### src/rtl/coeff_ram_rd_arbiter_pkg.sv
// Shared definitions for the RAM_S/RAM_N read arbiter: state encodings,
// requester IDs and the address-width helper.
`default_nettype none

package coeff_ram_rd_arbiter_pkg;

  typedef enum logic [1:0] {
    ST_IDLE    = 2'b00,
    ST_GNT_EVP = 2'b01,
    ST_GNT_EVB = 2'b10
  } arb_state_t;

  localparam logic REQ_EVP     = 1'b0;
  localparam logic REQ_EVB     = 1'b1;
  localparam int   BURST_CNT_W = 4;

  function automatic int log2_ceil(input int value);
    int r;
    r = 0;
    for (int i = 0; i < 31; i++) begin
      if ((1 << i) < value) r = i + 1;
    end
    return r;
  endfunction

endpackage

`default_nettype wire

### src/rtl/coeff_ram_rd_arbiter_rr_arb2.sv
// Two-way round-robin picker: on a tie the side not served last wins.
`default_nettype none

module coeff_ram_rd_arbiter_rr_arb2
  import coeff_ram_rd_arbiter_pkg::*;
(
  input  logic [1:0] req,
  input  logic       last,
  output logic       pick
);

  always_comb begin
    pick = REQ_EVP;
    if (req == 2'b11) pick = ~last;
    else if (req[REQ_EVB]) pick = REQ_EVB;
  end

endmodule

`default_nettype wire

### src/rtl/coeff_ram_rd_arbiter.sv
// Shares the RAM_S/RAM_N read ports between EVP and EVB with round-robin
// fairness, burst lock and a max-burst limit; returns per-requester valid strobes.
`default_nettype none

module coeff_ram_rd_arbiter
  import coeff_ram_rd_arbiter_pkg::*;
#(
  parameter int  WORD_SIZE = 16,
  parameter int  S_SIZE    = 88,
  parameter int  N_SIZE    = 8,
  parameter int  MAX_BURST = 4,
  localparam int S_AW      = log2_ceil(S_SIZE),
  localparam int N_AW      = log2_ceil(N_SIZE)
) (
  input  logic            clk,
  input  logic            rst,
  input  logic            rst_instr,
  input  logic            req_evp,
  input  logic            lock_evp,
  input  logic [S_AW-1:0] addr_s_evp,
  input  logic [N_AW-1:0] addr_n_evp,
  input  logic            req_evb,
  input  logic            lock_evb,
  input  logic [S_AW-1:0] addr_s_evb,
  input  logic [N_AW-1:0] addr_n_evb,
  output logic            gnt_evp,
  output logic            gnt_evb,
  output logic            vld_evp,
  output logic            vld_evb,
  output logic            rd_en_S,
  output logic [S_AW-1:0] rd_addr_S,
  output logic            rd_en_N,
  output logic [N_AW-1:0] rd_addr_N,
  output logic            oob_err
);

  generate
    if (MAX_BURST < 1 || MAX_BURST > 15 || WORD_SIZE < 1) begin : g_param_check
      $error("coeff_ram_rd_arbiter: MAX_BURST must be 1..15 and WORD_SIZE positive");
    end
  endgenerate

  localparam int                     BURST_LAST_I = MAX_BURST - 1;
  localparam logic [BURST_CNT_W-1:0] BURST_LAST   = BURST_LAST_I[BURST_CNT_W-1:0];
  localparam logic [S_AW:0]          S_LIMIT      = S_SIZE[S_AW:0];

  arb_state_t             state_q, state_d;
  logic                   rr_last_q, rr_last_d;
  logic [BURST_CNT_W-1:0] burst_cnt_q, burst_cnt_d;
  logic                   vld_evp_q, vld_evp_d;
  logic                   vld_evb_q, vld_evb_d;
  logic                   oob_q, oob_d;

  logic [1:0]      req_vec;
  logic            pick;
  logic            issue_evp, issue_evb, issue, s_oob;
  logic [S_AW-1:0] addr_s_sel;
  logic [N_AW-1:0] addr_n_sel;

  assign req_vec[REQ_EVP] = req_evp;
  assign req_vec[REQ_EVB] = req_evb;

  coeff_ram_rd_arbiter_rr_arb2 u_rr_arb2 (
    .req  (req_vec),
    .last (rr_last_q),
    .pick (pick)
  );

  // An instruction flush kills the read in the cycle it is seen.
  assign issue_evp = (state_q == ST_GNT_EVP) && req_evp && rst_instr;
  assign issue_evb = (state_q == ST_GNT_EVB) && req_evb && rst_instr;
  assign issue     = issue_evp | issue_evb;

  always_comb begin
    addr_s_sel = '0;
    addr_n_sel = '0;
    if (issue_evp) begin
      addr_s_sel = addr_s_evp;
      addr_n_sel = addr_n_evp;
    end else if (issue_evb) begin
      addr_s_sel = addr_s_evb;
      addr_n_sel = addr_n_evb;
    end
  end

  assign s_oob     = issue && ({1'b0, addr_s_sel} >= S_LIMIT);
  assign rd_en_S   = issue & ~s_oob;
  assign rd_en_N   = issue;
  assign rd_addr_S = addr_s_sel;
  assign rd_addr_N = addr_n_sel;

  always_comb begin
    state_d = state_q;
    case (state_q)
      ST_IDLE: begin
        if (|req_vec) state_d = (pick == REQ_EVB) ? ST_GNT_EVB : ST_GNT_EVP;
      end
      ST_GNT_EVP: begin
        if (!req_evp) state_d = req_evb ? ST_GNT_EVB : ST_IDLE;
        else if (req_evb && !lock_evp && burst_cnt_q == BURST_LAST) state_d = ST_GNT_EVB;
      end
      ST_GNT_EVB: begin
        if (!req_evb) state_d = req_evp ? ST_GNT_EVP : ST_IDLE;
        else if (req_evp && !lock_evb && burst_cnt_q == BURST_LAST) state_d = ST_GNT_EVP;
      end
      default: state_d = ST_IDLE;
    endcase

    burst_cnt_d = burst_cnt_q;
    if (state_d != state_q) burst_cnt_d = '0;
    else if (issue && burst_cnt_q != BURST_LAST) burst_cnt_d = burst_cnt_q + 1'b1;

    rr_last_d = rr_last_q;
    if (state_d == ST_GNT_EVP && state_q != ST_GNT_EVP) rr_last_d = REQ_EVP;
    if (state_d == ST_GNT_EVB && state_q != ST_GNT_EVB) rr_last_d = REQ_EVB;

    vld_evp_d = issue_evp;
    vld_evb_d = issue_evb;
    oob_d     = oob_q | s_oob;

    if (!rst_instr) begin
      state_d     = ST_IDLE;
      rr_last_d   = REQ_EVB;
      burst_cnt_d = '0;
      vld_evp_d   = 1'b0;
      vld_evb_d   = 1'b0;
      oob_d       = 1'b0;
    end
  end

  always_ff @(posedge clk or negedge rst) begin
    if (!rst) begin
      state_q     <= ST_IDLE;
      rr_last_q   <= REQ_EVB;
      burst_cnt_q <= '0;
      vld_evp_q   <= 1'b0;
      vld_evb_q   <= 1'b0;
      oob_q       <= 1'b0;
    end else begin
      state_q     <= state_d;
      rr_last_q   <= rr_last_d;
      burst_cnt_q <= burst_cnt_d;
      vld_evp_q   <= vld_evp_d;
      vld_evb_q   <= vld_evb_d;
      oob_q       <= oob_d;
    end
  end

  assign gnt_evp = (state_q == ST_GNT_EVP);
  assign gnt_evb = (state_q == ST_GNT_EVB);
  assign vld_evp = vld_evp_q;
  assign vld_evb = vld_evb_q;
  assign oob_err = oob_q;

endmodule

`default_nettype wire

### config.mk
export PLATFORM = asap7
export DESIGN_NAME = coeff_ram_rd_arbiter
export DESIGN_NICKNAME = d
export VERILOG_FILES = /design/src/rtl/coeff_ram_rd_arbiter_pkg.sv /design/src/rtl/coeff_ram_rd_arbiter_rr_arb2.sv /design/src/rtl/coeff_ram_rd_arbiter.sv
export SDC_FILE = /design/constraint.sdc
export NUM_CORES = 1
export LEC_CHECK = 0
export BUFFER_PORTS_ARGS = -buffer_cell BUFx2_ASAP7_75t_R
export CORE_MARGIN = 1
export CORE_UTILIZATION = 51
export CORNER = TC
export CTS_CLUSTER_SIZE = 8
export DETAILED_ROUTE_END_ITERATION = 6
export PLACE_DENSITY = 0.86
export SLEW_MARGIN = 20
export SYNTH_ARGS = -nofsm -noshare
export SYNTH_HDL_FRONTEND = slang
export SYNTH_SLANG_ARGS = --single-unit
### constraint.sdc
# times in ps, capacitances in fF
create_clock -name clk -period 460 [get_ports clk]
set_input_delay 0 -clock clk [delete_from_list [all_inputs] [get_ports clk]]
set_output_delay 0 -clock clk [all_outputs]
set_load 10 [all_outputs]
### asap7_excerpts/config.mk
# From asap7/config.mk (excerpt)
# A value set with ?= is a default, which the design's own settings replace.
export DONT_USE_CELLS          = *x1p*_ASAP7* *xp*_ASAP7*
export DONT_USE_CELLS          += SDF* ICG*
export MIN_ROUTING_LAYER       ?= M2
export MIN_CLK_ROUTING_LAYER   ?= M4
export MAX_ROUTING_LAYER       ?= M7
### asap7_excerpts/tech.lef
# From asap7/lef/asap7_tech_1x_201209.lef (excerpt)
LAYER M2
  TYPE ROUTING ;
  DIRECTION HORIZONTAL ;
  WIDTH 0.018 ;
  PITCH 0.045 0.036 ;
END M2
LAYER M3
  TYPE ROUTING ;
  DIRECTION VERTICAL ;
  PITCH 0.036 ;
  WIDTH 0.018 ;
END M3
LAYER M4
  TYPE ROUTING ;
  DIRECTION HORIZONTAL ;
  PITCH 0.048 ;
  WIDTH 0.024 ;
END M4
LAYER M5
  TYPE ROUTING ;
  DIRECTION VERTICAL ;
  PITCH 0.048 ;
  WIDTH 0.024 ;
END M5
LAYER M6
  TYPE ROUTING ;
  DIRECTION HORIZONTAL ;
  PITCH 0.064 ;
  WIDTH 0.032 ;
END M6
LAYER M7
  TYPE ROUTING ;
  DIRECTION VERTICAL ;
  PITCH 0.064 ;
  WIDTH 0.032 ;
  TYPE ROUTING ;
  DIRECTION VERTICAL ;
END M7
# From asap7/lef/asap7sc7p5t_28_R_1x_220121a.lef (excerpt)
SITE asap7sc7p5t
  CLASS CORE ;
  SIZE 0.054 BY 0.270 ;
END asap7sc7p5t
### asap7_excerpts/setRC.tcl
# From asap7/setRC.tcl (excerpt)
# Resistance in kohm and capacitance in fF, per um of wire. Final timing uses extracted values instead.
set_layer_rc -layer M2 -resistance 4.62311E-02 -capacitance 1.84542E-01
set_layer_rc -layer M3 -resistance 3.63251E-02 -capacitance 1.53955E-01
set_layer_rc -layer M4 -resistance 2.03083E-02 -capacitance 1.89434E-01
set_layer_rc -layer M5 -resistance 1.93005E-02 -capacitance 1.71593E-01
set_layer_rc -layer M6 -resistance 1.18619E-02 -capacitance 1.76146E-01
set_layer_rc -layer M7 -resistance 1.25311E-02 -capacitance 1.47030E-01
set_wire_rc -signal -resistance 3.23151E-02 -capacitance 1.73323E-01
set_wire_rc -clock -resistance 5.13971E-02 -capacitance 1.44549E-01
### asap7_excerpts/cells.lib
/* An excerpt, not the whole library; the values are those that the flow read. It holds, for a
   selection of cell families, the type with the most instances after synthesis of the first run.
   Some cells of the worst setup path after synthesis of the first run are included. Delay tables
   are given for some arcs of that path, cut to the rows and columns near its slews and loads. Where
   several tables fit an arc's edges, the slowest sets its delay; tables that set no delay on this
   path are left out. Further tables are examples, with their first few index points only. All files
   have the units and conditions of the first. Other cells, attributes and tables are omitted. */
/* asap7/lib/NLDM/asap7sc7p5t_AO_RVT_TT_nldm_211120.lib.gz */
library (asap7sc7p5t_AO_RVT_TT_nldm_211120) {
  delay_model : table_lookup;
  capacitive_load_unit (1,ff);
  leakage_power_unit : "1pW";
  time_unit : "1ps";
  voltage_unit : "1V";
  nom_temperature : 25;
  nom_voltage : 0.7;
  operating_conditions (PVT_0P7V_25C) {
    process : 1;
    temperature : 25;
    voltage : 0.7;
  }
  lu_table_template (delay_template_7x7_x1) {
    variable_1 : input_net_transition;
    variable_2 : total_output_net_capacitance;
  }
  power_lut_template (power_template_7x7_x1) {
    variable_1 : input_transition_time;
    variable_2 : total_output_net_capacitance;
  }
  cell (AO21x1_ASAP7_75t_R) {
    area : 0.08748;
    pin (Y) {
      direction : output;
      function : "(A1 * A2) + (B)";
      timing () {
        related_pin : "A2";
        timing_sense : positive_unate;
        timing_type : combinational;
        cell_rise (delay_template_7x7_x1) {
          index_1 ("40, 80");
          index_2 ("0.72, 1.44, 2.88, 5.76");
          values ( \
            "25.2341, 28.6033, 34.7902, 46.37", \
            "30.7877, 34.2057, 40.339, 51.9906" \
          );
        }
      }
    }
    pin (A1) {
      direction : input;
      capacitance : 0.556025;
    }
    pin (A2) {
      direction : input;
      capacitance : 0.57002;
    }
    pin (B) {
      direction : input;
      capacitance : 0.570737;
    }
  }
  cell (AO22x1_ASAP7_75t_R) {
    area : 0.13122;
    leakage_power () {
      value : 109.675;
    }
    pin (Y) {
      direction : output;
      function : "(A1 * A2) + (B1 * B2)";
      internal_power () {
        related_pin : "B2";
        when : "(!A1 * !A2 * B1)";
        rise_power (power_template_7x7_x1) {
          index_1 ("5, 10");
          index_2 ("0.72, 1.44");
          values ( \
            "0.103749, 0.108001", \
            "0.10092, 0.104738" \
          );
        }
      }
    }
    pin (A1) {
      direction : input;
      capacitance : 0.373286;
    }
    pin (A2) {
      direction : input;
      capacitance : 0.408576;
    }
    pin (B1) {
      direction : input;
      capacitance : 0.396932;
    }
    pin (B2) {
      direction : input;
      capacitance : 0.423442;
    }
  }
  cell (AO22x2_ASAP7_75t_R) {
    area : 0.1458;
    pin (Y) {
      direction : output;
      function : "(A1 * A2) + (B1 * B2)";
      timing () {
        related_pin : "A2";
        timing_sense : positive_unate;
        timing_type : combinational;
        when : "(A1 * !B1 * B2)";
        cell_rise (delay_template_7x7_x1) {
          index_1 ("10, 20, 40");
          index_2 ("5.76, 11.52");
          values ( \
            "34.1777, 46.0731", \
            "37.4819, 49.395", \
            "43.3311, 55.2625" \
          );
        }
      }
      timing () {
        related_pin : "B2";
        timing_sense : positive_unate;
        timing_type : combinational;
        when : "(!A1 * A2 * B1)";
        cell_rise (delay_template_7x7_x1) {
          index_1 ("5, 10, 20");
          index_2 ("1.44, 2.88");
          values ( \
            "21.332, 25.1311", \
            "22.8768, 26.7289", \
            "26.0481, 29.8254" \
          );
        }
      }
    }
    pin (A1) {
      direction : input;
      capacitance : 0.510194;
    }
    pin (A2) {
      direction : input;
      capacitance : 0.558678;
    }
    pin (B1) {
      direction : input;
      capacitance : 0.546109;
    }
    pin (B2) {
      direction : input;
      capacitance : 0.584891;
    }
  }
}
/* asap7/lib/NLDM/asap7sc7p5t_INVBUF_RVT_TT_nldm_220122.lib.gz */
library (asap7sc7p5t_INVBUF_RVT_TT_nldm_211120) {
  lu_table_template (delay_template_7x7_x1) {
    variable_1 : input_net_transition;
    variable_2 : total_output_net_capacitance;
  }
  cell (BUFx3_ASAP7_75t_R) {
    area : 0.08748;
    pin (Y) {
      direction : output;
      function : "A";
      timing () {
        related_pin : "A";
        timing_sense : positive_unate;
        timing_type : combinational;
        cell_rise (delay_template_7x7_x1) {
          index_1 ("10, 20");
          index_2 ("1.44, 2.88, 5.76");
          values ( \
            "17.108, 19.5031, 23.7218", \
            "20.3993, 22.7706, 26.961" \
          );
        }
      }
    }
    pin (A) {
      direction : input;
      capacitance : 0.62959;
    }
  }
  cell (BUFx6f_ASAP7_75t_R) {
    area : 0.1458;
    leakage_power () {
      value : 409.272;
    }
    pin (Y) {
      direction : output;
      function : "A";
    }
    pin (A) {
      direction : input;
      capacitance : 1.20287;
    }
  }
  cell (INVx1_ASAP7_75t_R) {
    area : 0.04374;
    leakage_power () {
      value : 51.1588;
    }
    pin (Y) {
      direction : output;
      function : "!A";
      timing () {
        related_pin : "A";
        timing_sense : negative_unate;
        timing_type : combinational;
        cell_rise (delay_template_7x7_x1) {
          index_1 ("40, 80");
          index_2 ("1.44, 2.88");
          values ( \
            "20.6986, 28.2361", \
            "28.1233, 38.7407" \
          );
        }
      }
    }
    pin (A) {
      direction : input;
      capacitance : 0.619928;
    }
  }
}
/* asap7/lib/NLDM/asap7sc7p5t_OA_RVT_TT_nldm_211120.lib.gz */
library (asap7sc7p5t_OA_RVT_TT_nldm_211120) {
  cell (OA211x2_ASAP7_75t_R) {
    area : 0.11664;
    leakage_power () {
      value : 158.446;
    }
    pin (Y) {
      direction : output;
      function : "(A1 * B * C) + (A2 * B * C)";
    }
    pin (A1) {
      direction : input;
      capacitance : 0.488092;
    }
    pin (A2) {
      direction : input;
      capacitance : 0.516908;
    }
    pin (B) {
      direction : input;
      capacitance : 0.393812;
    }
    pin (C) {
      direction : input;
      capacitance : 0.404454;
    }
  }
}
/* asap7/lib/NLDM/asap7sc7p5t_SEQ_RVT_TT_nldm_220123.lib */
library (asap7sc7p5t_SEQ_RVT_TT_nldm_220123) {
  lu_table_template (delay_template_7x7) {
    variable_1 : input_net_transition;
    variable_2 : total_output_net_capacitance;
  }
  power_lut_template (passive_power_template_7x1) {
    variable_1 : input_transition_time;
  }
  cell (DFFASRHQNx1_ASAP7_75t_R) {
    area : 0.37908;
    leakage_power () {
      value : 288.555;
    }
    pin (QN) {
      direction : output;
      function : "IQN";
      timing () {
        related_pin : "CLK";
        timing_sense : non_unate;
        timing_type : rising_edge;
        cell_fall (delay_template_7x7) {
          index_1 ("5, 10, 20");
          index_2 ("2.88, 5.76, 11.52");
          values ( \
            "67.2161, 80.6453, 102.26", \
            "68.9454, 82.3745, 103.994", \
            "72.3062, 85.7377, 107.359" \
          );
        }
      }
    }
    pin (CLK) {
      direction : input;
      capacitance : 0.462899;
      internal_power () {
        when : "(!D * !RESETN * !SETN * !QN)";
        rise_power (passive_power_template_7x1) {
          index_1 ("5, 10");
          values ( \
            "0.267014, 0.264108" \
          );
        }
      }
    }
    pin (D) {
      direction : input;
      capacitance : 0.561679;
    }
    pin (RESETN) {
      direction : input;
      capacitance : 0.73979;
    }
    pin (SETN) {
      direction : input;
      capacitance : 1.07945;
    }
    ff (IQN,IQNN) {
      clear : "!SETN";
      clocked_on : "CLK";
      next_state : "!D";
      preset : "!RESETN";
    }
  }
}
/* asap7/lib/NLDM/asap7sc7p5t_SIMPLE_RVT_TT_nldm_211120.lib.gz */
library (asap7sc7p5t_SIMPLE_RVT_TT_nldm_211120) {
  lu_table_template (delay_template_7x7_x1) {
    variable_1 : input_net_transition;
    variable_2 : total_output_net_capacitance;
  }
  cell (AND4x1_ASAP7_75t_R) {
    area : 0.10206;
    pin (Y) {
      direction : output;
      function : "(A * B * C * D)";
      timing () {
        related_pin : "A";
        timing_sense : positive_unate;
        timing_type : combinational;
        cell_rise (delay_template_7x7_x1) {
          index_1 ("20, 40, 80");
          index_2 ("0.72, 1.44, 2.88");
          values ( \
            "30.1695, 34.3027, 41.2806", \
            "35.3455, 39.5415, 46.5247", \
            "42.5399, 46.7576, 53.8977" \
          );
        }
      }
    }
    pin (A) {
      direction : input;
      capacitance : 0.59462;
    }
    pin (B) {
      direction : input;
      capacitance : 0.552521;
    }
    pin (C) {
      direction : input;
      capacitance : 0.549304;
    }
    pin (D) {
      direction : input;
      capacitance : 0.567779;
    }
  }
}
======== Word level (Yosys, flattened, before mapping) ========
Index checks and enable logic that the tools add are counted.
Widths: inputs -> output; s select.
storage, ports and cells
  flip-flop bits (word level) ............. 10
  input bits .............................. 27
  output and inout bits ................... 17
operators by class
  reduce and logical (&&, ||, !) cells .... 16
  add/sub/neg operators ................... 1
  equality and inequality tests ........... 12
  bitwise operators ....................... 5
  muxes and demuxes ....................... 25
  magnitude comparators ................... 1
operator list
  operator             count
  $mux 2               8
  $mux 7               2
  $logic_and 1x1->1    12
  $mux 4               3
  $mux 1               9
  $ge 7x7->1 const B   1
  $eq 2x2->1 const B   3
  $mux 3               2
  $ne 3x1->1 const B   2
  $pmux 2 s3           1
  $add 4x1->4 const B  1
  $eq 2x1->1 const B   2
  $eq 4x2->1 const B   1
  $ne 4x2->1 const B   1
  $logic_not 1->1      2
  $logic_not 2->1      1
  $ne 2x1->1 const B   1
  $ne 2x2->1           1
  $ne 2x2->1 const B   1
  $not 1->1            2
  $or 1x1->1           2
  $reduce_or 2->1      1
  $and 1x1->1          1

======== Depth between registers and ports, before layout ========
Gate-level depths: netlist of the first run.
  depth in word-level cells ............... 11
  depth in mapped cells ................... 8

======== Modules after synthesis ========
Synthesis of the first run repeated with hierarchy kept, for this count alone.
unflattened totals
  cells, all modules ...................... 93
  area total of the unflattened synthesis .. 11.635 sq um
modules (own cells, without submodules)
  module                        instances  area an instance (sq um)  cells an instance
  coeff_ram_rd_arbiter          1          11.460                    91
  coeff_ram_rd_arbiter_rr_arb2  1          0.175                     2

======== Least setup slack after synthesis of the first run ========
Ideal clock, no wire load.
  path type ............................... register to register
  start point ............................. register state_q[0]
  end point ............................... register oob_q, in the netlist oob_err
  stages on the path, launching flop included .. 7
  slack ................................... 189.2 ps
  arrival ................................. 250.4 ps
  clock period less this slack ............ 270.8 ps
  setup time .............................. 20.4 ps
  cell sequence ........................... DFFASRHQNx1 INVx1 AND4x1 BUFx3 AO22x2 AO21x1 AO22x2
on the way
  longest elaborated chain between the ends .. 9
  elaborated cells between the ends (all ways) .. 13
  those cells by class .................... order compare (1); eq/ne (2); mux (3); bitwise (2); reduce/logical (5)
RTL lines
  what                            RTL line                     source
  start: declaration              coeff_ram_rd_arbiter.sv:47   arb_state_t state_q, state_d;
  start signal: assignment        coeff_ram_rd_arbiter.sv:140  state_q <= state_d;
  $eq 2x2->1                      coeff_ram_rd_arbiter.sv:71   assign issue_evb = (state_q == ST_GNT_EVB) && req_evb && rst_instr;
  $logic_and 1x1->1 (2 in a row)  coeff_ram_rd_arbiter.sv:71
  $mux 7                          coeff_ram_rd_arbiter.sv:80   end else if (issue_evb) begin
  $mux 7 *                        coeff_ram_rd_arbiter.sv:77   if (issue_evp) begin
  named net rd_addr_S[3]          coeff_ram_rd_arbiter.sv:31   output logic [S_AW-1:0] rd_addr_S,
  $ge 7x7->1 *                    coeff_ram_rd_arbiter.sv:86   assign s_oob = issue && ({1'b0, addr_s_sel} >= S_LIMIT);
  $logic_and 1x1->1 *             coeff_ram_rd_arbiter.sv:86
  $or 1x1->1 *                    coeff_ram_rd_arbiter.sv:119  oob_d = oob_q | s_oob;
  $mux 1 *                        coeff_ram_rd_arbiter.sv:121  if (!rst_instr) begin
  named net oob_d                 coeff_ram_rd_arbiter.sv:52   logic oob_q, oob_d;
  end signal: assignment          coeff_ram_rd_arbiter.sv:145  oob_q <= oob_d;
  end: declaration                coeff_ram_rd_arbiter.sv:52
Mark *: on every way through the listed nets, which the timed path passes. The rest lies on a longest branch.
A chain may end at the register's enable or synchronous reset.

======== Worst setup path in the final report of the first run ========
  start point ............................. register state_q[0]
  end point ............................... output port rd_en_S
on the way
  longest elaborated chain between the ends .. 9
  elaborated cells between the ends (all ways) .. 13
  those cells by class .................... order compare (1); eq/ne (2); mux (2); bitwise (3); reduce/logical (5)
RTL lines
  what                            RTL line                    source
  $eq 2x2->1                      coeff_ram_rd_arbiter.sv:71
  $logic_and 1x1->1 (2 in a row)  coeff_ram_rd_arbiter.sv:71
  $mux 7                          coeff_ram_rd_arbiter.sv:80
  $mux 7                          coeff_ram_rd_arbiter.sv:77
  $ge 7x7->1                      coeff_ram_rd_arbiter.sv:86
  $logic_and 1x1->1               coeff_ram_rd_arbiter.sv:86
  $not 1->1                       coeff_ram_rd_arbiter.sv:87  assign rd_en_S = issue & ~s_oob;
  $and 1x1->1 *                   coeff_ram_rd_arbiter.sv:87
  end: declaration                coeff_ram_rd_arbiter.sv:30  output logic rd_en_S,
Mark *: on every way between the ends. The rest lies on a longest branch, timed or not.

======== Cells and area after synthesis of the first run, for the excerpt's cell types ========
cells by type
  library cell      count  total area (sq um)
  INVx1             12     0.525
  DFFASRHQNx1       10     3.791
  AO22x1            7      0.919
  OA211x2           5      0.583
  AO22x2            4      0.583
  BUFx6f            4      0.583
  AO21x1            3      0.262
  AND4x1            2      0.204
  BUFx3             1      0.087
  other types (18)  40     4.184
  all cells         88     11.722

======== Slew, load and delay along the worst setup path after synthesis of the first run ========
Ideal clock, no wire load.
start of the path
  path type ............................... register to register
  launch clock arrival .................... 0.0 ps
arcs
  library cell  timing arc  edges         input slew (ps)  output load (fF)  cell delay (ps)  output arrival (ps)
  DFFASRHQNx1   CLK to QN   rise to fall  0.0              3.53              68.5             68.5
  INVx1         A to Y      fall to rise  42.3             2.06              24.4             92.9
  AND4x1        A to Y      rise to rise  28.5             0.63              31.9             124.8
  BUFx3         A to Y      rise to rise  14.1             5.25              24.3             149.1
  AO22x2        A2 to Y     rise to rise  19.6             10.57             47.3             196.4
  AO21x1        A2 to Y     rise to rise  51.2             1.55              30.6             227.1
  AO22x2        B2 to Y     rise to rise  18.8             0.56              23.4             250.4
at the end point
  arrival ................................. 250.4 ps
  required time ........................... 439.6 ps
  slack ................................... 189.2 ps

==> results.md, run 1 <==
| Parameter | This run | Unit |
| --- | --- | --- |
| Number of different library cells in the post-synthesis netlist | 27 | - |
| Wire length of the first global-routing pass | 434 | µm |
| Result of the run | completed | - |
| Largest cells by area after synthesis | DFFASRHQNx1_ASAP7_75t_R 32%, AO22x1_ASAP7_75t_R 7.8%, AO22x2_ASAP7_75t_R 5.0% | - |
| Critical path class | register to primary output | - |
| Post-detailed-routing wire length | 286 | µm |
| Post-synth top area share | 32.3 | % |
| CTS buffer count | 3 | - |
| Crit path largest cell delay | 84 | ps |
| Post-DP Area | 15.4 | µm² |
| Routed vias/inst | 6.29 | - |
| CP arrival | 354 | ps |
| Startpoint of the most critical register-to-register path | state_q[1]$_DFF_PN0_ | - |
| Die Outline Area | 46.2 | µm² |
| Final Cycle Share | 77.0 | % |
| Highest net fanout along the worst path | 18 | - |
| Max-capacitance violation count | 0 | - |
| Number of DRC violations after detailed routing | 0 | - |
| Worst slew margin | 61.6 | % |
| Worst Path Required | 460 | ps |
| Crit-path slowest cell | AND4x1_ASAP7_75t_R | - |
| Later-pin clock latency in the skew report | 40 | ps |
| Critical path, cell by cell | INVx1 > AND4x1 > AO22x2 > AO21x1 > AOI21x1 > BUFx2 | - |
| Total Neg Setup Slack | 0 | ps |
| Pwr Density | 4260 | nW/µm² |
| Vias | 1,107 | - |
| Pin count of the biggest net entering global routing | 19 | - |
| Post-Synthesis Cell Area | 11.7 | µm² |
| Mean Syn Cell Area | 0.133 | µm² |
| Diode insertion count for antenna repair | 0 | - |
| Timing-limited maximum frequency | 2830 | MHz |
| Count of nets after finishing | 170 | - |
| Remaining antenna violation count after routing | 0 | - |
| RR Endpoint | burst_cnt_q[3]$_DFFE_PN0P_ | - |
| Worst Setup Start Kind | register | - |
| Setup slack, reg-to-reg | 137 | ps |
| Worst setup slack after layout | 106 | ps |
| Syn. warnings | 1 | - |
| Number of placed instances, taps included | 167 | - |
| Yosys reg bits | 10 | - |
| Final Max Tran Viols | 0 | - |
| Number of buffers between clock root and the deepest sink | 2 | - |
| Count of endpoints failing setup in the final report | 0 | - |
| Clock tree from TritonCTS | built | - |
| Clock slew at reported path FFs | 22 | ps |
| Worst Clk Skew | 3.25 | ps |
| Count of cells resized by post-cts repair | 0 | - |
| Gr usage total | 7.59 | % |
| Worst vdd ir | 1.94 | mV |
| Global placer's final weighted congestion | 0.539 | - |
| Class of the most critical hold timing path | input port to asynchronous set/reset pin | - |
| Total chip power | 68.9 | µW |
| Final Critical Period | 354 | ps |
| Share of layout cells above drive strength 1 | 53.5 | % |
| Setup repair after global routing missed its margin | no | - |
| Wire per inst | 1.63 | µm |
| Top-level port count | 44 | - |
| Initial DRC count | 29 | - |
| Number of fill cells in the layout | 103 | - |
| Sequential Area | 3.79 | µm² |
| Hold Fails Final Rpt | 0 | - |
| Core area | 21.8 | µm² |
| Finished Cell Area | 16.2 | µm² |
| 1st-pass router iterations | 2 | - |
| Cell type with the largest total area after synthesis | DFFASRHQNx1_ASAP7_75t_R | - |
| TritonCTS sink count | 10 | - |
| Worst setup slack before clock tree synthesis | 145 | ps |
| GRT overflow | 0 | - |
| Static power due to leakage | 12.8 | nW |
| Starting Density | 53.7 | % |
| Standard-cell row count | 17 | - |
| Multi-input logic area | 6.46 | µm² |
| Port-buffer cells | 43 | - |
| Number of cells traversed by the worst register-to-register path | 5 | - |
| Horiz. Die Dim | 6.79 | µm |
| Dpl hpwl | 230 | µm |
| Endpoint kind of the worst setup timing path | primary output | - |
| Fraction of the yosys area taken by sequential cells | 32.3 | % |
| Number of global-route vias before repair | 1,047 | - |
| Die Y | 6.79 | µm |
| Final standard cell count with taps included and fillers excluded | 176 | - |
| Deepest level of the CTS H-tree | 1 | - |
| Layout overhead on the synthesized area | 38.1 | % |
| Slew at the pin closest to its max-slew limit | 123 | ps |
| Number of instances in the synthesized netlist | 88 | - |
| Source of the critical timing path | state_q[0]$_DFF_PN0_ | - |
| Buffer type at the clock tree root | BUFx2_ASAP7_75t_R | - |
## state kept, by name, indices dropped and copies added, names as in the netlist
name / count
rr_last_q: 1
vld_evp: 1
oob_err: 1
burst_cnt_q: 4
vld_evb: 1
state_q: 2
## power breakdown
part | internal (mW) | switching, mW | total, mW
logic | 0.0107 | 0.0162 | 0.0269
registers | 0.0172 | 0.00162 | 0.0188
clock network | 0.0139 | 0.00925 | 0.0231
total | 0.0418 | 0.0271 | 0.0689
## critical path, delay by kind of cell, from the launching register on
kind | cells | cell delay [ps]
simple gates | 1 | 84
compound gates | 3 | 83
buf+inv | 2 | 65
flops | 1 | 78
## how the worst max path moves through the flow
stage / end / slack (ps) / cells after the start
6_report: rd_en_S / 106 / 6
5_1_grt: rd_en_S / 95 / 6
4_1_cts: rd_en_S / 109 / 6
3_5_place_dp: burst_cnt_q[3]$_DFFE_PN0P_ / 145 / 5
3_3_place_gp: burst_cnt_q[3]$_DFFE_PN0P_ / 150 / 5
2_1_floorplan: oob_err$_DFF_PN0_ / 189 / 6
## through the flow
stage | util [%] | hold WS [ps]
final | 74.2 | 3.11
after global routing | 74.2 | 3.93
after CTS | 74.2 | 1.86
after detailed placement | 70.7 | 3.62
after global placement | 70.7 | 3.38
after floorplan | - | -26.7
## kinds of logic after synthesis
group	share of synthesized area [%]
compound gates	33.6
simple gates	20.0
buf+inv	12.2
flops	32.3
xor+xnor	1.49
other cells	0.373
## synthesized netlist by cell type
master / instances
INVx1_ASAP7_75t_R: 12
DFFASRHQNx1_ASAP7_75t_R: 10
AO22x1_ASAP7_75t_R: 7
OA211x2_ASAP7_75t_R: 5
AND4x2_ASAP7_75t_R: 4
AO22x2_ASAP7_75t_R: 4
AOI21x1_ASAP7_75t_R: 4
BUFx6f_ASAP7_75t_R: 4
NOR2x1_ASAP7_75t_R: 4
AND2x2_ASAP7_75t_R: 3
AO21x1_ASAP7_75t_R: 3
NAND2x1_ASAP7_75t_R: 3
OA21x2_ASAP7_75t_R: 3
OAI21x1_ASAP7_75t_R: 3
OR2x2_ASAP7_75t_R: 3
OR3x1_ASAP7_75t_R: 3
AND4x1_ASAP7_75t_R: 2
BUFx2_ASAP7_75t_R: 2
AO221x1_ASAP7_75t_R: 1
AOI211x1_ASAP7_75t_R: 1
BUFx3_ASAP7_75t_R: 1
INVx4_ASAP7_75t_R: 1
NAND3x1_ASAP7_75t_R: 1
OA22x2_ASAP7_75t_R: 1
OR5x1_ASAP7_75t_R: 1
TIEHIx1_ASAP7_75t_R: 1
XNOR2x1_ASAP7_75t_R: 1
## final cells by class
cell class | count | area share [%]
multi-input combinational | 57 | 39.9
inverter | 13 | 3.78
tie | 10 | 2.70
tap | 34 | 6.13
clock buffer | 4 | 2.43
sequential | 10 | 23.4
timing repair buffer | 48 | 21.6
## placed cells by master, fill, tap and decap left out, types with 4 or more instances in the layout
| cell | count |
|---|---|
| BUFx2_ASAP7_75t_R | 51 |
| INVx1_ASAP7_75t_R | 12 |
| DFFASRHQNx1_ASAP7_75t_R | 10 |
| TIEHIx1_ASAP7_75t_R | 10 |
| AO22x1_ASAP7_75t_R | 7 |
| OA211x2_ASAP7_75t_R | 5 |
| AO22x2_ASAP7_75t_R | 4 |
| NOR2x1_ASAP7_75t_R | 4 |
| AOI21x1_ASAP7_75t_R | 4 |
| AND4x2_ASAP7_75t_R | 4 |
## per-layer routing
layer	wire (µm)	up-vias	track usage (%)
M3	140	101	16.4
M5	28	0	3.22
M2	81	565	14.1
M6	0	0	0
M1	-	409	-
M4	35	32	3.15
M7	0	-	0
## repair_timing
item | in CTS | in global routing
setup buffers | 0 | 0
hold buffers | 5 | 0
hold endpoints to repair | 14 | 0
Power figures use the tool's default switching activity.
==> inputs of run 2 (changes only) <==
--- a/config.mk
+++ b/config.mk
@@ -7,11 +7,11 @@
 export LEC_CHECK = 0
 export BUFFER_PORTS_ARGS = -buffer_cell BUFx2_ASAP7_75t_R
 export CORE_MARGIN = 1
-export CORE_UTILIZATION = 51
+export CORE_UTILIZATION = 42
 export CORNER = TC
 export CTS_CLUSTER_SIZE = 8
 export DETAILED_ROUTE_END_ITERATION = 6
-export PLACE_DENSITY = 0.86
+export PLACE_DENSITY = 0.76
 export SLEW_MARGIN = 20
 export SYNTH_ARGS = -nofsm -noshare
 export SYNTH_HDL_FRONTEND = slang
==> constraint.sdc (replaced) <==
# times in ps, capacitances in fF
create_clock -name clk -period 320 [get_ports clk]
set_input_delay 0 -clock clk [delete_from_list [all_inputs] [get_ports clk]]
set_output_delay 0 -clock clk [all_outputs]
set_load 10 [all_outputs]
==> run 2 against run 1 <==
  * Design area is 1.8% higher
  * Utilization is 13 points lower
  * First-iteration DRC count is 24% higher
  * Global-route usage is 1.5 points lower
  * Routed wire length is 8.0% lower
  * Die area is 15% higher
==> results.md, run 2 (synthesis gave the netlist of run 1 again) <==
| Parameter | This run | Unit | vs previous |
| --- | --- | --- | --- |
| Number of DRC violations after detailed routing | 0 | - | unchanged |
| Startpoint of the most critical register-to-register path | state_q[1]$_DFF_PN0_ | - |  |
| Horiz. Die Dim | 7.28 | µm | +7.2% |
| Worst Setup Start Kind | register | - |  |
| Critical path class | register to primary output | - |  |
| Count of endpoints failing setup in the final report | 0 | - | unchanged |
| Wire length of the first global-routing pass | 414 | µm | -4.6% |
| Number of placed instances, taps included | 175 | - | +4.8% |
| Reg with most FFs | burst_cnt_q | - |  |
| Die Y | 7.28 | µm | +7.2% |
| Total Neg Setup Slack | 0 | ps | unchanged |
| Final Max Tran Viols | 0 | - | unchanged |
| Final Cycle Share | 95.2 | % |  |
| Buffer type at the clock tree root | BUFx2_ASAP7_75t_R | - |  |
| Most common cell after layout, fill and taps aside | BUFx2_ASAP7_75t_R | - |  |
| Util after Layout | 61.3 | % | -13 points |
| Worst setup slack after layout | 15.5 | ps | -90.5 ps |
| Number of fill cells in the layout | 145 | - | +41% |
| Combinational cell fraction of total power | 46.2 | % | +7.1 points |
| Cell internal power dissipation | 50.9 | µW | +22% |
| Number of global-route vias before repair | 1,067 | - | +1.9% |
| Core area | 26.9 | µm² | +23% |
| Initial DRC count | 36 | - | +24% |
| Number of buffers between clock root and the deepest sink | 2 | - | unchanged |
| Flip-flop count of the largest register after layout | 4 | - | unchanged |
| Endpoint kind of the worst setup timing path | primary output | - |  |
| Share of total power in the clock network | 24.4 | % | -9.2 points |
| Remaining antenna violation count after routing | 0 | - | unchanged |
| CP arrival | 305 | ps | -49 ps |
| Worst Clk Skew | 2.30 | ps | -0.953 ps |
| Slew at the pin closest to its max-slew limit | 87.8 | ps | -35.1 ps |
| Share of layout cells above drive strength 1 | 54.5 | % | +0.96 points |
| Multi-input logic area | 6.46 | µm² | unchanged |
| TritonCTS sink count | 10 | - | unchanged |
| Wire per inst | 1.44 | µm | -12% |
| Standard-cell row count | 19 | - | +2 |
| Registers with the most flip-flops | burst_cnt_q x4, state_q x2 | - |  |
| Timing-limited maximum frequency | 3280 | MHz |  |
| Net switching share of the total power | 42.6 | % | +3.2 points |
| Layout overhead on the synthesized area | 40.6 | % |  |
| Critical path, cell by cell | INVx4 > AND4x1 > AO22x2 > AO21x1 > AOI21x1 > BUFx2 | - |  |
| Diode insertion count for antenna repair | 0 | - | unchanged |
| Routed vias/inst | 5.79 | - | -7.9% |
| Count of buffers added by post-CTS timing repair for setup | 0 | - | unchanged |
| Port-buffer cells | 43 | - | unchanged |
| CTS buffer count | 3 | - | unchanged |
| RR Endpoint | burst_cnt_q[3]$_DFFE_PN0P_ | - |  |
| Worst vdd ir | 2.15 | mV | +11% |
| Setup repair after global routing missed its margin | no | - |  |
| Deepest level of the CTS H-tree | 1 | - | unchanged |
| Pin count of the biggest net entering global routing | 13 | - | -6 |
| Clock tree from TritonCTS | built | - |  |
| Highest net fanout along the worst path | 12 | - | -6 |
| Commonest cells after routing, fill and taps aside | 51 x BUFx2_ASAP7_75t_R, 12 x INVx1_ASAP7_75t_R, 10 x DFFASRHQNx1_ASAP7_75t_R, 10 x TIEHIx1_ASAP7_75t_R, 7 x AO22x1_ASAP7_75t_R | - |  |
| Result of the run | completed | - |  |
| Starting Density | 43.6 | % | -10 points |
| Top-level port count | 44 | - | unchanged |
| Number of cells traversed by the worst register-to-register path | 5 | - | unchanged |
| 1st-pass router iterations | 2 | - | unchanged |
| Class of the most critical hold timing path | input port to asynchronous set/reset pin | - |  |
| Worst Path Required | 320 | ps | -140 ps |
| Die Outline Area | 53.0 | µm² | +15% |
| Static power due to leakage | 13.2 | nW | +3.3% |
| Pwr Density | 5380 | nW/µm² | +26% |
| Vias | 1,060 | - | -4.2% |
| Hold Fails Final Rpt | 0 | - | unchanged |
| Final Critical Period | 305 | ps |  |
| Final standard cell count with taps included and fillers excluded | 183 | - | +4.0% |
| Max-capacitance violation count | 0 | - | unchanged |
| Switch Pwr | 37.7 | µW | +39% |
| Sequential Area | 3.79 | µm² | unchanged |
| Dpl hpwl | 227 | µm | -1.2% |
| Portion of total power attributed to sequential cells | 29.4 | % | +2.1 points |
| Later-pin clock latency in the skew report | 39 | ps | -2 ps |
| Clock slew at reported path FFs | 19 | ps | -2 ps |
| Crit path largest cell delay | 76 | ps | -8 ps |
| Worst setup slack before clock tree synthesis | 43.8 | ps | -101 ps |
| Worst slew margin | 72.6 | % | +11 points |
| GRT overflow | 0 | - | unchanged |
| Crit-path slowest cell | DFFASRHQNx1_ASAP7_75t_R | - |  |
| Gr usage total | 6.09 | % | -1.5 points |
| Global placer's final weighted congestion | 0.496 | - | -8.0% |
| Post-detailed-routing wire length | 263 | µm | -8.0% |
| Count of nets after finishing | 174 | - | +2.4% |
| Setup slack, reg-to-reg | 40 | ps | -98 ps |
| Total chip power | 88.6 | µW | +29% |
## run 2: critical path, delay by kind of cell, from the launching register on
kind	cells	cell delay, ps
simple gates	1	67
flops	1	76
buf+inv	2	51
compound gates	3	69
## run 2: repair_timing
item	4_1_cts	5_1_grt
hold buffers	5	0
resized for setup	0	0
endpoints found under the hold margin	13	0
## run 2: metal layers
metal	wire (µm)	GRT usage [%]	up-vias
M7	0	0	-
M5	19	2.57	0
M2	85	12.4	536
M6	0	0	0
M4	34	2.60	28
M1	-	-	417
M3	123	12.3	79
## run 2: cell type report
class	instances	share of cell area [%]
tie	10	2.65
multi-input combinational	57	39.2
clock buffer	3	1.33
timing repair buffer	52	23.4
inverter	13	3.72
tap	38	6.73
sequential	10	23.0
## run 2: how the worst max path moves through the flow
stage                                 end                  from
5_1_grt                           rd_en_S  state_q[1]$_DFF_PN0_
3_5_place_dp   burst_cnt_q[3]$_DFFE_PN0P_  state_q[1]$_DFF_PN0_
3_3_place_gp   burst_cnt_q[3]$_DFFE_PN0P_  state_q[1]$_DFF_PN0_
4_1_cts                           rd_en_S  state_q[1]$_DFF_PN0_
6_report                          rd_en_S  state_q[1]$_DFF_PN0_
2_1_floorplan           oob_err$_DFF_PN0_  state_q[0]$_DFF_PN0_
## run 2: through the flow
stage               instance area, µm²  hold slack (ps)
floorplan                         12.1            -26.7
global placement                  15.9             3.63
detailed placement                15.9             3.76
CTS                               16.5             3.81
global route                      16.5             3.43
finish                            16.5             4.08
## run 2: power groups by stage
stage / clock network [mW] / logic, mW / registers [mW]
2_1_floorplan: 0 / 0.0290 / 0.0266
3_3_place_gp: 0 / 0.0396 / 0.0266
3_5_place_dp: 0 / 0.0399 / 0.0267
4_1_cts: 0.0222 / 0.0410 / 0.0260
5_1_grt: 0.0240 / 0.0423 / 0.0261
6_report: 0.0217 / 0.0409 / 0.0260
==> inputs of run 3 (changes only) <==
--- a/config.mk
+++ b/config.mk
@@ -11,7 +11,7 @@
 export CORNER = TC
 export CTS_CLUSTER_SIZE = 8
 export DETAILED_ROUTE_END_ITERATION = 6
-export PLACE_DENSITY = 0.76
+export PLACE_DENSITY_LB_ADDON = 0.08
 export SLEW_MARGIN = 20
 export SYNTH_ARGS = -nofsm -noshare
 export SYNTH_HDL_FRONTEND = slang
==> run 3 against run 2 <==
  * Routed wire length decreased by 1.9%
  * Worst setup slack worse by 5.0 ps
  * Global-route usage hardly changed
  * Design area up 0.18%
  * Hold slack got worse by 0.82 ps
  * Critical path type unchanged
  * Critical endpoint unchanged
  * Highest routed layer unchanged
==> results.md, run 3 (synthesis gave the netlist of run 1 again) <==
| Parameter | This run | Unit | vs previous |
| --- | --- | --- | --- |
| Post-detailed-routing wire length | 258 | µm | -1.9% |
| Pin count of the biggest net entering global routing | 14 | - | +1 |
| Worst slew margin | 79.1 | % | +6.5 points |
| Family with the most delay on the worst path | buffers and inverters | - |  |
| RR Endpoint | burst_cnt_q[1]$_DFFE_PN0P_ | - |  |
| Flip-flop count of the largest register after layout | 4 | - | unchanged |
| Setup repair after global routing missed its margin | no | - |  |
| Wire per inst | 1.41 | µm | -1.9% |
| Critical path, cell by cell | INVx4 > AND4x2 > BUFx3 > AO22x2 > AO21x1 > AOI21x1 > BUFx2 | - |  |
| Sequential Area | 3.79 | µm² | unchanged |
| Util after Layout | 61.4 | % | +0.11 points |
| Final Cycle Share | 96.7 | % | +1.6 points |
| Hold Fails Final Rpt | 0 | - | unchanged |
| Multi-input logic area | 6.49 | µm² | +0.45% |
| Endpoint kind of the worst setup timing path | primary output | - |  |
| Registers with the most flip-flops | burst_cnt_q x4, state_q x2 | - |  |
| Result of the run | completed | - |  |
| Port-buffer cells | 43 | - | unchanged |
| Routed vias/inst | 5.76 | - | -0.57% |
| Count of nets after finishing | 174 | - | unchanged |
| Total length of routed M4 wires | 29 | µm | -15% |
| Standard-cell row count | 19 | - | unchanged |
| Horiz. Die Dim | 7.28 | µm | unchanged |
| Count of buffers added by post-CTS timing repair for setup | 0 | - | unchanged |
| CTS buffer count | 3 | - | unchanged |
| Later-pin clock latency in the skew report | 39 | ps | about the same |
| Core area | 26.9 | µm² | unchanged |
| Crit path largest cell delay | 75 | ps | about the same |
| Crit-path slowest cell | DFFASRHQNx1_ASAP7_75t_R | - |  |
| Number of fill cells in the layout | 174 | - | +20% |
| Highest net fanout along the worst path | 12 | - | unchanged |
| Clock tree from TritonCTS | built | - |  |
| Buffer type at the clock tree root | BUFx2_ASAP7_75t_R | - |  |
| Clock slew at reported path FFs | 19 | ps | about the same |
| Setup slack, reg-to-reg | 55 | ps | +16 ps |
| 1st-pass router iterations | 3 | - | +1 |
| Number of cells traversed by the worst register-to-register path | 5 | - | unchanged |
| Die Y | 7.28 | µm | unchanged |
| Die Outline Area | 53.0 | µm² | unchanged |
| Class of the most critical hold timing path | input port to asynchronous set/reset pin | - |  |
| Most common cell after layout, fill and taps aside | BUFx2_ASAP7_75t_R | - |  |
| Worst Path Required | 320 | ps | about the same |
| Pwr Density | 5380 | nW/µm² | about the same |
| Dpl hpwl | 216 | µm | -4.8% |
| Final Max Tran Viols | 0 | - | unchanged |
| Final Critical Period | 309 | ps | +4.98 ps |
| Initial DRC count | 34 | - | -5.6% |
| Gr usage total | 6.08 | % | -0.0098 points |
| Wire length of the first global-routing pass | 406 | µm | -1.9% |
| Deepest level of the CTS H-tree | 1 | - | unchanged |
| Worst Setup Start Kind | register | - |  |
| Layout overhead on the synthesized area | 40.8 | % |  |
| Number of DRC violations after detailed routing | 0 | - | unchanged |
| Total Neg Setup Slack | 0 | ps | unchanged |
| Source of the critical timing path | state_q[1]$_DFF_PN0_ | - |  |
| Timing-limited maximum frequency | 3230 | MHz | -1.6% |
| Starting Density | 43.6 | % | unchanged |
| Share of layout cells above drive strength 1 | 55.9 | % | +1.4 points |
| Static power due to leakage | 13.3 | nW | +0.69% |
| Commonest cells after routing, fill and taps aside | 51 x BUFx2_ASAP7_75t_R, 12 x INVx1_ASAP7_75t_R, 10 x DFFASRHQNx1_ASAP7_75t_R, 10 x TIEHIx1_ASAP7_75t_R, 7 x AO22x1_ASAP7_75t_R | - |  |
| Diode insertion count for antenna repair | 0 | - | unchanged |
| Crit path buf inv count | 3 | - | +1 |
| Max-capacitance violation count | 0 | - | unchanged |
| Number of global-route vias before repair | 1,057 | - | -0.94% |
| Global placer's final weighted congestion | 0.479 | - | -3.5% |
| Reg with most FFs | burst_cnt_q | - |  |
| Number of buffers between clock root and the deepest sink | 2 | - | unchanged |
| Critical path class | register to primary output | - |  |
| Remaining antenna violation count after routing | 0 | - | unchanged |
| GRT overflow | 0 | - | unchanged |
| Slew at the pin closest to its max-slew limit | 66.9 | ps | -20.9 ps |
| Top-level port count | 44 | - | unchanged |
| Startpoint of the most critical register-to-register path | burst_cnt_q[3]$_DFFE_PN0P_ | - |  |
| CP arrival | 309 | ps | +5 ps |
| Total routed wire length on the M2 layer | 84 | µm | -1.2% |
| Worst vdd ir | 2.37 | mV | +10% |
| Vias | 1,054 | - | -0.57% |
| Worst Clk Skew | 1.95 | ps | -0.351 ps |
| TritonCTS sink count | 10 | - | unchanged |
| Count of endpoints failing setup in the final report | 0 | - | unchanged |
| Detailed-routed wire length on M3 | 114 | µm | -7.3% |
==> run 3: worst max path at each step <==
stage | slack [ps] | cells after the start | endpoint
after detailed placement | 41 | 5 | burst_cnt_q[3]$_DFFE_PN0P_
after CTS | 0.3 | 7 | rd_en_S
final | 11 | 7 | rd_en_S
after floorplan | 49 | 6 | oob_err$_DFF_PN0_
after global placement | 45 | 5 | burst_cnt_q[3]$_DFFE_PN0P_
after global routing | 0.7 | 7 | rd_en_S
==> run 3: what timing repair did <==
item                       4_1_cts  5_1_grt
resized for setup                0        2
setup endpoints to repair        0        1
hold endpoints to repair        14        0
hold buffers                     5        0
==> run 3: power breakdown <==
part | total [mW] | switching, mW | internal (mW)
registers | 0.0261 | 0.00134 | 0.0248
clock network | 0.0219 | 0.0122 | 0.00966
logic | 0.0408 | 0.0242 | 0.0166
total | 0.0888 | 0.0378 | 0.0510
==> run 3: final cells by class <==
type                            instances  area share, %
Clock buffer                            3           1.33
Timing Repair Buffer                   52           23.3
Sequential cell                        10           23.0
Tie cell                               10           2.65
Inverter                               13           3.71
Tap cell                               38           6.71
Multi-Input combinational cell         57           39.3
==> run 3: worst reg2reg max path, stage delays in order (launching register included) <==
cell	delay [ps]
DFFASRHQNx1_ASAP7_75t_R	81
NAND2x1_ASAP7_75t_R	32
OR5x1_ASAP7_75t_R	40
AOI211x1_ASAP7_75t_R	27
OAI21x1_ASAP7_75t_R	29
AND4x2_ASAP7_75t_R	39
==> run 3: metrics by stage <==
step / total power [mW] / hold slack (ps) / instances / cell area [µm²] / setup slack, ps
CTS: 0.0894 / 3.71 / 183 / 16.5 / 0.252
global placement: 0.0664 / 4.16 / 175 / 15.9 / 45.3
global route: 0.0919 / 4.07 / 183 / 16.5 / 0.743
detailed placement: 0.0665 / 3.84 / 175 / 15.9 / 41.3
floorplan: 0.0557 / -26.7 / 97 / 12.1 / 49.2
finish: 0.0888 / 3.26 / 183 / 16.5 / 10.5
==> run 3: per-layer routing <==
metal / vias to the layer above / part of all wire [%] / global-route usage (%)
M1: 416 / - / -
M2: 528 / 33 / 12.2
M3: 76 / 44 / 11.5
M4: 34 / 11 / 2.76
M5: 0 / 11 / 3.57
M6: 0 / 0 / 0
M7: - / 0 / 0
